## src/rtl/ram_arbiter.sv

```systemverilog
// ram_arbiter: shares one RAM port between KANAELE cache channels
// (0 = BC, 1 = DC, 2 = VC).
// One transaction at a time: IDLE picks a winner and captures its request.
// ZUGRIFF holds the RAM strobe until RAMFertig. RUECKGABE pulses the
// winner's KanalFertig bit and presents the result on DatenAusgabe.
// Optional macro RAM_ARBITER_ROUNDROBIN_EN: when defined, arbitration is
// round-robin; when undefined, it is fixed priority (lowest index wins).
// Ports:
//   Clock, Reset (async, active-low)
//   KanalSchreiben/KanalLesen  per-channel write/read requests
//   KanalAdresse/KanalDaten    packed per-channel address / write data
//   LeseDaten, RAMFertig       RAM read data and one-cycle completion
//   DatenAusgabe, KanalFertig  shared result bus, one-hot completion
//   Schreiben, Lesen, Adresse, SchreibDaten, WriteMask  RAM side
module ram_arbiter #(
   parameter int unsigned KANAELE        = 3,
   parameter int unsigned ADR_BREITE     = 23,
   parameter int unsigned RAM_ADR_BREITE = 26,
   parameter int unsigned DATEN_BREITE   = 32
) (
   input  logic                            Clock,
   input  logic                            Reset,
   input  logic [KANAELE-1:0]              KanalSchreiben,
   input  logic [KANAELE-1:0]              KanalLesen,
   input  logic [KANAELE*ADR_BREITE-1:0]   KanalAdresse,
   input  logic [KANAELE*DATEN_BREITE-1:0] KanalDaten,
   input  logic [DATEN_BREITE-1:0]         LeseDaten,
   input  logic                            RAMFertig,
   output logic [DATEN_BREITE-1:0]         DatenAusgabe,
   output logic [KANAELE-1:0]              KanalFertig,
   output logic                            Schreiben,
   output logic                            Lesen,
   output logic [RAM_ADR_BREITE-1:0]       Adresse,
   output logic [DATEN_BREITE-1:0]         SchreibDaten,
   output logic [DATEN_BREITE/8-1:0]       WriteMask
);

   localparam int unsigned IDX_W = (KANAELE > 1) ? $clog2(KANAELE) : 1;

   typedef enum logic [2:0] {
      S_IDLE      = 3'b001,
      S_ZUGRIFF   = 3'b010,
      S_RUECKGABE = 3'b100
   } state_t;

   state_t                      r_state, w_state_nxt;
   logic [IDX_W-1:0]            r_idx, w_idx_nxt;
   logic                        r_wr, w_wr_nxt;
   logic [ADR_BREITE-1:0]       r_adr, w_adr_nxt;
   logic [DATEN_BREITE-1:0]     r_daten, w_daten_nxt;
   logic                        r_schreiben, w_schreiben_nxt;
   logic                        r_lesen, w_lesen_nxt;
   logic [RAM_ADR_BREITE-1:0]   r_adresse, w_adresse_nxt;
   logic [DATEN_BREITE-1:0]     r_schreib_daten, w_schreib_daten_nxt;
   logic [KANAELE-1:0]          r_kanal_fertig, w_kanal_fertig_nxt;
   logic [DATEN_BREITE-1:0]     r_daten_aus, w_daten_aus_nxt;

   logic [KANAELE-1:0]          w_req;
   logic                        w_any;
   logic [IDX_W-1:0]            w_win;
   logic [ADR_BREITE-1:0]       w_sel_adr;
   logic [DATEN_BREITE-1:0]     w_sel_daten;

   // A channel asking for both operations is still just one request.
   assign w_req = KanalSchreiben | KanalLesen;
   assign w_any = |w_req;

`ifdef RAM_ARBITER_ROUNDROBIN_EN
   logic [IDX_W-1:0] r_rr_ptr;
   logic [IDX_W-1:0] w_cand;

   // Round-robin: walk distances KANAELE..1 from the last winner so the
   // closest requesting channel after it is the last one assigned.
   always_comb begin : win_sel
      w_win  = '0;
      w_cand = '0;
      for (int k = int'(KANAELE); k >= 1; k--) begin
         w_cand = IDX_W'((int'(r_rr_ptr) + k) % int'(KANAELE));
         if (w_req[w_cand]) w_win = w_cand;
      end
   end

   // Pointer moves only when a transaction is granted.
   always_ff @(posedge Clock or negedge Reset) begin : rr_ptr_reg
      if (!Reset) begin
         r_rr_ptr <= IDX_W'(KANAELE - 1);
      end else if ((r_state == S_IDLE) && w_any) begin
         r_rr_ptr <= w_win;
      end
   end
`else
   // Fixed priority: descending scan leaves the lowest requester.
   always_comb begin : win_sel
      w_win = '0;
      for (int k = int'(KANAELE) - 1; k >= 0; k--) begin
         if (w_req[k]) w_win = IDX_W'(k);
      end
   end
`endif

   // Select the winner's address and write data slices.
   always_comb begin : slice_sel
      w_sel_adr   = '0;
      w_sel_daten = '0;
      for (int k = 0; k < int'(KANAELE); k++) begin
         if (IDX_W'(k) == w_win) begin
            w_sel_adr   = KanalAdresse[k*ADR_BREITE +: ADR_BREITE];
            w_sel_daten = KanalDaten[k*DATEN_BREITE +: DATEN_BREITE];
         end
      end
   end

   // Next state plus next values of the registered outputs.
   always_comb begin : fsm_nxt
      w_state_nxt         = r_state;
      w_idx_nxt           = r_idx;
      w_wr_nxt            = r_wr;
      w_adr_nxt           = r_adr;
      w_daten_nxt         = r_daten;
      w_schreiben_nxt     = 1'b0;
      w_lesen_nxt         = 1'b0;
      w_adresse_nxt       = '0;
      w_schreib_daten_nxt = '0;
      w_kanal_fertig_nxt  = '0;
      w_daten_aus_nxt     = r_daten_aus;
      case (r_state)
         S_IDLE: begin
            if (w_any) begin
               w_state_nxt         = S_ZUGRIFF;
               w_idx_nxt           = w_win;
               w_wr_nxt            = KanalSchreiben[w_win];
               w_adr_nxt           = w_sel_adr;
               w_daten_nxt         = w_sel_daten;
               w_schreiben_nxt     = KanalSchreiben[w_win];
               w_lesen_nxt         = ~KanalSchreiben[w_win];
               w_adresse_nxt       = RAM_ADR_BREITE'(w_sel_adr);
               w_schreib_daten_nxt = w_sel_daten;
            end
         end
         S_ZUGRIFF: begin
            if (RAMFertig) begin
               w_state_nxt        = S_RUECKGABE;
               w_kanal_fertig_nxt = KANAELE'(1) << r_idx;
               w_daten_aus_nxt    = r_wr ? r_daten : LeseDaten;
            end else begin
               w_schreiben_nxt     = r_wr;
               w_lesen_nxt         = ~r_wr;
               w_adresse_nxt       = RAM_ADR_BREITE'(r_adr);
               w_schreib_daten_nxt = r_daten;
            end
         end
         S_RUECKGABE: begin
            w_state_nxt = S_IDLE;
         end
         default: begin
            w_state_nxt = S_IDLE;
         end
      endcase
   end

   // State, captured request and output registers.
   always_ff @(posedge Clock or negedge Reset) begin : state_reg
      if (!Reset) begin
         r_state         <= S_IDLE;
         r_idx           <= '0;
         r_wr            <= 1'b0;
         r_adr           <= '0;
         r_daten         <= '0;
         r_schreiben     <= 1'b0;
         r_lesen         <= 1'b0;
         r_adresse       <= '0;
         r_schreib_daten <= '0;
         r_kanal_fertig  <= '0;
         r_daten_aus     <= '0;
      end else begin
         r_state         <= w_state_nxt;
         r_idx           <= w_idx_nxt;
         r_wr            <= w_wr_nxt;
         r_adr           <= w_adr_nxt;
         r_daten         <= w_daten_nxt;
         r_schreiben     <= w_schreiben_nxt;
         r_lesen         <= w_lesen_nxt;
         r_adresse       <= w_adresse_nxt;
         r_schreib_daten <= w_schreib_daten_nxt;
         r_kanal_fertig  <= w_kanal_fertig_nxt;
         r_daten_aus     <= w_daten_aus_nxt;
      end
   end

   assign Schreiben    = r_schreiben;
   assign Lesen        = r_lesen;
   assign Adresse      = r_adresse;
   assign SchreibDaten = r_schreib_daten;
   assign KanalFertig  = r_kanal_fertig;
   assign DatenAusgabe = r_daten_aus;
   assign WriteMask    = '1;

endmodule

```

## config.mk

```make
export PLATFORM = ihp-sg13g2
export DESIGN_NAME = ram_arbiter
export DESIGN_NICKNAME = d
export VERILOG_FILES = /design/src/rtl/ram_arbiter.sv
export SDC_FILE = /design/constraint.sdc
export NUM_CORES = 1
export LEC_CHECK = 0
export ABC_CLOCK_PERIOD_IN_PS = 1100
export BUFFER_PORTS_ARGS = -buffer_cell sg13g2_buf_2
export CAP_MARGIN = 20
export CORE_ASPECT_RATIO = 0.75
export CORE_UTILIZATION = 42
export DETAILED_ROUTE_END_ITERATION = 8
export GPL_ROUTABILITY_DRIVEN = 0
export GPL_TIMING_DRIVEN = 0
export PLACE_DENSITY = 0.73
export SYNTH_ARGS = -nofsm -noshare
export SYNTH_HDL_FRONTEND = slang
export SYNTH_SLANG_ARGS = --single-unit
```

## constraint.sdc

```tcl
create_clock -name Clock -period 1.1 [get_ports Clock]
set_input_delay 0.22 -clock Clock [delete_from_list [all_inputs] [get_ports Clock]]
set_output_delay 0.22 -clock Clock [all_outputs]
set_load 0.005 [all_outputs]
```

==> results of run 1 <==
where the power goes:
| group | switching (uW) | internal (uW) |
|---|---|---|
| registers | 781 | 10900 |
| clock network | 1940 | 4330 |
| logic | 3750 | 5050 |
state kept, by name, summed over array words and instances, names as in the netlist, 2 cells and up:
name          cells
SchreibDaten     32
Adresse          23
r_idx             2
r_state           3
DatenAusgabe     32
r_adr            23
r_daten          32
KanalFertig       3
logic make-up after synthesis:
group                  synth area share
and+or+nand+nor                   0.165
AOI/OAI and AO/OA                 0.183
DFF                               0.556
buffers and inverters            0.0948
other                           0.00108
muxes                           0.00134
cell usage in the layout, fill, tap and decap left out:
| cell type | netlist | layout |
|---|---|---|
| nor2b_2 | 1 | 1 |
| nor3_2 | 1 | 1 |
| tielo | 1 | 3 |
| a221oi_1 | 55 | 55 |
| a22oi_1 | 1 | 1 |
| nand2_1 | 113 | 112 |
| nor3_1 | 3 | 3 |
| or2_2 | 0 | 1 |
| nand2b_1 | 2 | 2 |
| and2_1 | 33 | 33 |
| buf_1 | 26 | 66 |
| a21o_1 | 1 | 1 |
| or4_1 | 1 | 1 |
| nand3b_1 | 1 | 1 |
| buf_16 | 11 | 48 |
| nor2_1 | 33 | 27 |
| o21ai_1 | 114 | 114 |
| or2_1 | 3 | 2 |
| buf_4 | 12 | 25 |
| dfrbpq_2 | 0 | 3 |
| inv_1 | 5 | 11 |
| tiehi | 1 | 4 |
| buf_2 | 11 | 325 |
| and3_1 | 56 | 56 |
| a21oi_2 | 0 | 15 |
| mux2_1 | 1 | 1 |
| inv_4 | 0 | 2 |
| nand2_2 | 0 | 1 |
| a21oi_1 | 67 | 52 |
| buf_8 | 12 | 70 |
| nor2_2 | 2 | 8 |
| dfrbpq_1 | 153 | 150 |
worst register-to-register path, stage by stage (launching register included):
cell and delay, ns:
dfrbpq_2 0.19, nor3_2 0.10, o21ai_1 0.09, buf_8 0.11
buf_16 0.08, buf_16 0.10, buf_16 0.09, buf_16 0.07
o21ai_1 0.12
worst max-delay path by stage:
| stage | end | slack [ns] | cells after the start |
|---|---|---|---|
| 6_report | r_daten[30] | -0.05 | 10 |
| 5_1_grt | r_daten[30] | -0.11 | 10 |
| 4_1_cts | DatenAusgabe[29] | -0.0007 | 9 |
| 3_5_place_dp | r_daten[10] | -1.07 | 9 |
| 3_3_place_gp | DatenAusgabe[21] | -1.28 | 1 |
| 2_1_floorplan | Adresse[10] | 0.04 | 6 |
cell type report:
class,instances,area share
clock buffers,49,0.0750
repair buffers,414,0.235
flip-flops and latches,153,0.374
inverters,6,0.00217
clock inverters,7,0.00190
plain buffers,71,0.0695
tie cells,7,0.00253
multi-input cells,488,0.240
timing repair:
item | CTS | global route
endpoints found under the setup margin | 149 | 148
resized for setup | 122 | 85
pin swaps | 12 | 26
setup buffers | 13 | 15
cloned | 0 | 0
stage by stage:
step | setup TNS [ns] | setup slack (ns) | total power [uW] | instances | cell area [sq um]
6_report | -0.0477 | -0.0477 | 26800 | 1195 | 20100
5_1_grt | -4.17 | -0.113 | 27900 | 1195 | 20100
4_1_cts | -0.000960 | -0.000711 | 25400 | 1180 | 19200
3_5_place_dp | -127.57 | -1.07 | 18400 | 1112 | 16900
3_3_place_gp | -204.86 | -1.28 | 17800 | 1023 | 16200
2_1_floorplan | 0 | 0.0378 | 15200 | 726 | 13500
metal layers:
layer	vias up	share of wire
Metal1	3621	-
Metal2	3362	0.50
Metal3	118	0.48
Metal4	0	0.017
Metal5	-	0
==> flow_summary.ini, run 1 <==
[detailed_routing]
wl_metal2_um = 20400
dr.pass1.iters = 4
first_iter_violations = 341
wl_per_cell_um = 34.0
vias = 7101
drc = 0
antenna_left = 0
drt_wl_total_um = 40600
dr_wl_metal3_um = 19600
viasPerCell = 5.94
wl_metal4_um = 671

[flow_run]
maxCapViolations = 0

[clock_tree]
clockBufferDepth = 3
ctsHoldBuffers = 0
tritoncts = done
cts_made_buffers = 49
htreeDepth = 5
clock-root-buffer = buf_8
path_clk_slew_ns = 0.03
clock_latency_ns = 0.37
clock-sinks = 153

[grt]
globalRouteTotalUtil = 0.114
use_metal4 = 0.000285
gr-total-overflow = 0
metal2_usage = 0.258
grt_util_metal3 = 0.201
grt_max_degree = 17
grt_pass1_vias = 7388
busiest_layer = Metal2
antenna_found_initial = 0
grt_pass1_wl_um = 58300

[floorplanning]
die_h_um = 190
initial_core_util = 0.432
fp.coreArea_sq_um = 31200
nWellTaps = 0
design.die.area_sq_um = 46000
die_w_um = 242
num_io_pins = 305
rows = 40

[status]
violations = max-fanout violations, negative setup slack
status = finished with violations

[layout]
final_nets = 1396
area_delta_synth_final_pct = 48.7
utilization = 0.643
drive_gt1_frac = 0.418
diodes = 0
multi_input_comb_area_sq_um = 4810
regArea_sq_um = 7500
num-fill-cells = 1523

[timing]
skew_ns = 0.0119
rsz0062_at_grt = yes
holdWs_ns = 0.0647
tightest_slew_ns = 0.285
fanout_violations = 1
layout_worst_path_cycle_share = 1.04
hold_viol_final = 0
slew_violations = 0
fmax_mhz = 871
post-route-min-period_ns = 1.15
finalSetupViolCount = 1
setup_ws_ns = -0.0477
max-slew-margin-rel = 0.886

[pwr]
peakVddDrop_mv = 18.5
p_leak_uw = 0.898
p_per_area_nw_per_um2 = 1330

[worst_setup_path]
cp_top_family = buffers and inverters
setup.worst_path.class = input pin to register
ff2ff_setup_slack_ns = -0.01
critical_path.max_stage_delay_ns = 0.29
crit_path_max_fanout = 8
r2r_end = r_daten[30]
reg2regPathDepth = 8
critical_path_buf_inv_count = 6
required_ns = 1.33
start_kind = input pin
path_cells = buf_2 > or2_1 > buf_2 > nor2b_2 > buf_8 > buf_8 > buf_8 > buf_2 > a221oi_1 > o21ai_1
cp.arrival_ns = 1.38
cp_slowest_cell = a221oi_1
r2r-start = r_state[0]
cp-end-kind = register
critPathLaunch = KanalSchreiben[2]

[logic_synthesis]
syn_inst = 721
postSynthAreaPerCell_sq_um = 18.7
synth_area_leader_cell = dfrbpq_1
ys_types = 28
synth.area.top_cells = dfrbpq_1, o21ai_1, nand2_1, a221oi_1, and3_1
synth_top_area_frac = 0.556
yosysMostFrequentCell = dfrbpq_1
ys_ff_latch = 153
synth_area_sq_um = 13500
synthTopCellsByCount = dfrbpq_1, o21ai_1, nand2_1, a21oi_1, and3_1
ys.warnings.count = 1
ys.flop_type = dfrbpq_1
yosysSeqAreaShare = 0.556

[worst_hold_path]
hold_start = LeseDaten[30]
whs_path_depth = 3
hp-class = input pin to register
hold_end = DatenAusgabe[30]

[placed_design]
dp_hpwl_um = 32200
io_buffers = 297
Note: power is estimated with default switching activity, not from simulation.
==> run 2, diff against run 1 <==
- CORE_UTILIZATION: 42 -> 44
- PLACE_DENSITY: 0.73 -> 0.76
==> flow_summary.ini, run 2 (synthesis gave the netlist of run 1 again) <==
[status]
status = finished with violations
violations = max-fanout violations

[layout]
final_cell_mix = buf_2, dfrbpq_1, o21ai_1
diodes = 0
final_nets = 1398
drive_gt1_frac = 0.427
layout_commonest_cell = buf_2
stdcell_count = 1197
area_delta_synth_final_pct = 48.4

[placed_design]
io_buffers = 297
dp_slack_ns = -1.08
dp_hpwl_um = 31900
dpl.cell_count = 1111

[pwr]
p_per_area_nw_per_um2 = 1320
p_leak_uw = 0.807
switchingPower_uw = 6410
pwr-share-comb = 0.323
p_clk_frac = 0.236
p_int_uw = 20100
peakVddDrop_mv = 20.4
p_sw_frac = 0.242
seq_power_share = 0.441

[worst_setup_path]
r2r-start = r_state[0]
required_ns = 1.34
cp-end-kind = register
crit_path_max_fanout = 8
cp.arrival_ns = 1.32
r2r_end = Adresse[6]
critPathLaunch = KanalSchreiben[2]
setup.worst_path.class = input pin to register
crit_path_end = r_daten[7]
reg2regPathDepth = 8
start_kind = input pin
ff2ff_setup_slack_ns = 0.04

[timing]
setup_ws_ns = 0.0248
slew_violations = 0
max-slew-margin-rel = 0.896
holdWs_ns = 0.0689
hold_viol_final = 0
layout_worst_path_cycle_share = 0.977
rsz0062_at_grt = yes
fanout_violations = 1
skew_ns = 0.00616
finalSetupViolCount = 0
tns_ns = 0
tightest_slew_ns = 0.261
post-route-min-period_ns = 1.08
fmax_mhz = 930

[clock_tree]
clock-root-buffer = buf_8
path_clk_slew_ns = 0.03
clock-sinks = 153
htreeDepth = 5
tritoncts = done
clockBufferDepth = 3
clock_latency_ns = 0.37
ctsHoldBuffers = 0
cts_made_buffers = 49

[detailed_routing]
antenna_left = 0
viasPerCell = 5.82
highest-signal-layer = Metal5
wl_metal4_um = 488
vias = 6970
dr.pass1.iters = 5
wl_metal2_um = 20400
drt_wl_total_um = 40000
first_iter_violations = 326
drc = 0
dr_wl_metal3_um = 19100
wl_per_cell_um = 33.4

[floorplanning]
rows = 39
initial_core_util = 0.454
die_w_um = 237
fp.coreArea_sq_um = 29700
design.die.area_sq_um = 44300
num_io_pins = 305
die_h_um = 187
nWellTaps = 0

[flow_run]
maxCapViolations = 0

[grt]
antenna_found_initial = 0
gr-total-overflow = 0
grt_pass1_wl_um = 57500
grt_pass1_vias = 7466
globalRouteTotalUtil = 0.116
grt_max_degree = 17

[worst_hold_path]
hp-class = input pin to register
==> run 2: changes by cell type in the layout (fill, tap and decap cells not counted), sizes merged <==
cell	delta
buf	+2
==> run 2: layout make-up <==
class / instances / area, sq um
flip-flops and latches: 153 / 7500
fillers: 1391 / 9700
tie cells: 7 / 50.8
clock buffers: 49 / 1500
inverters: 6 / 39.9
clock inverters: 7 / 38.1
multi-input cells: 488 / 4810
plain buffers: 71 / 1450
repair buffers: 416 / 4630
==> run 2: metal layers <==
layer / vias to the layer above / GRT usage
Metal5: - / 0
Metal4: 2 / 0
Metal3: 92 / 0.205
Metal2: 3240 / 0.265
Metal1: 3636 / -
==> run 2: how the worst min path moves through the flow <==
stage | to | startpoint | slack, ns | cells past startpoint
after floorplan | r_state[0] | r_state[2] | 0.25 | 1
after global placement | r_state[0] | r_state[2] | 0.26 | 1
after detailed placement | r_state[0] | r_state[2] | 0.26 | 1
after CTS | DatenAusgabe[12] | LeseDaten[12] | 0.04 | 3
after global routing | DatenAusgabe[12] | LeseDaten[12] | 0.04 | 3
final | DatenAusgabe[12] | LeseDaten[12] | 0.07 | 3
==> run 2: through the flow <==
| stage | total power [uW] | utilization | cell area (sq um) |
|---|---|---|---|
| after floorplan | 15200 | - | 13500 |
| after global placement | 17800 | 0.546 | 16200 |
| after detailed placement | 18400 | 0.567 | 16900 |
| after CTS | 25400 | 0.648 | 19300 |
| after global routing | 27600 | 0.674 | 20000 |
| final | 26500 | 0.674 | 20000 |
==> run 2: power groups by stage <==
stage	logic [uW]	registers [uW]	clock network, uW
6_report	8560	11700	6260
4_1_cts	7530	11600	6270
2_1_floorplan	3670	11500	0
3_3_place_gp	6140	11600	0
5_1_grt	9190	11800	6550
3_5_place_dp	6730	11700	0
==> run 2: worst max-delay path, cell delays in order <==
cell and delay [ns]:
buf_2 0.07, or2_1 0.10, buf_2 0.09, o21ai_1 0.13, buf_8 0.11, buf_8 0.10, buf_8 0.08, buf_2 0.13
a221oi_1 0.10, buf_2 0.11, o21ai_1 0.09
==> run 2: repair_timing <==
item,in CTS,in global routing
cloned,0,0
setup endpoints to repair,159,141
hold endpoints to repair,0,0
pin swaps,14,21
setup buffers,16,17
gates resized for setup,133,79
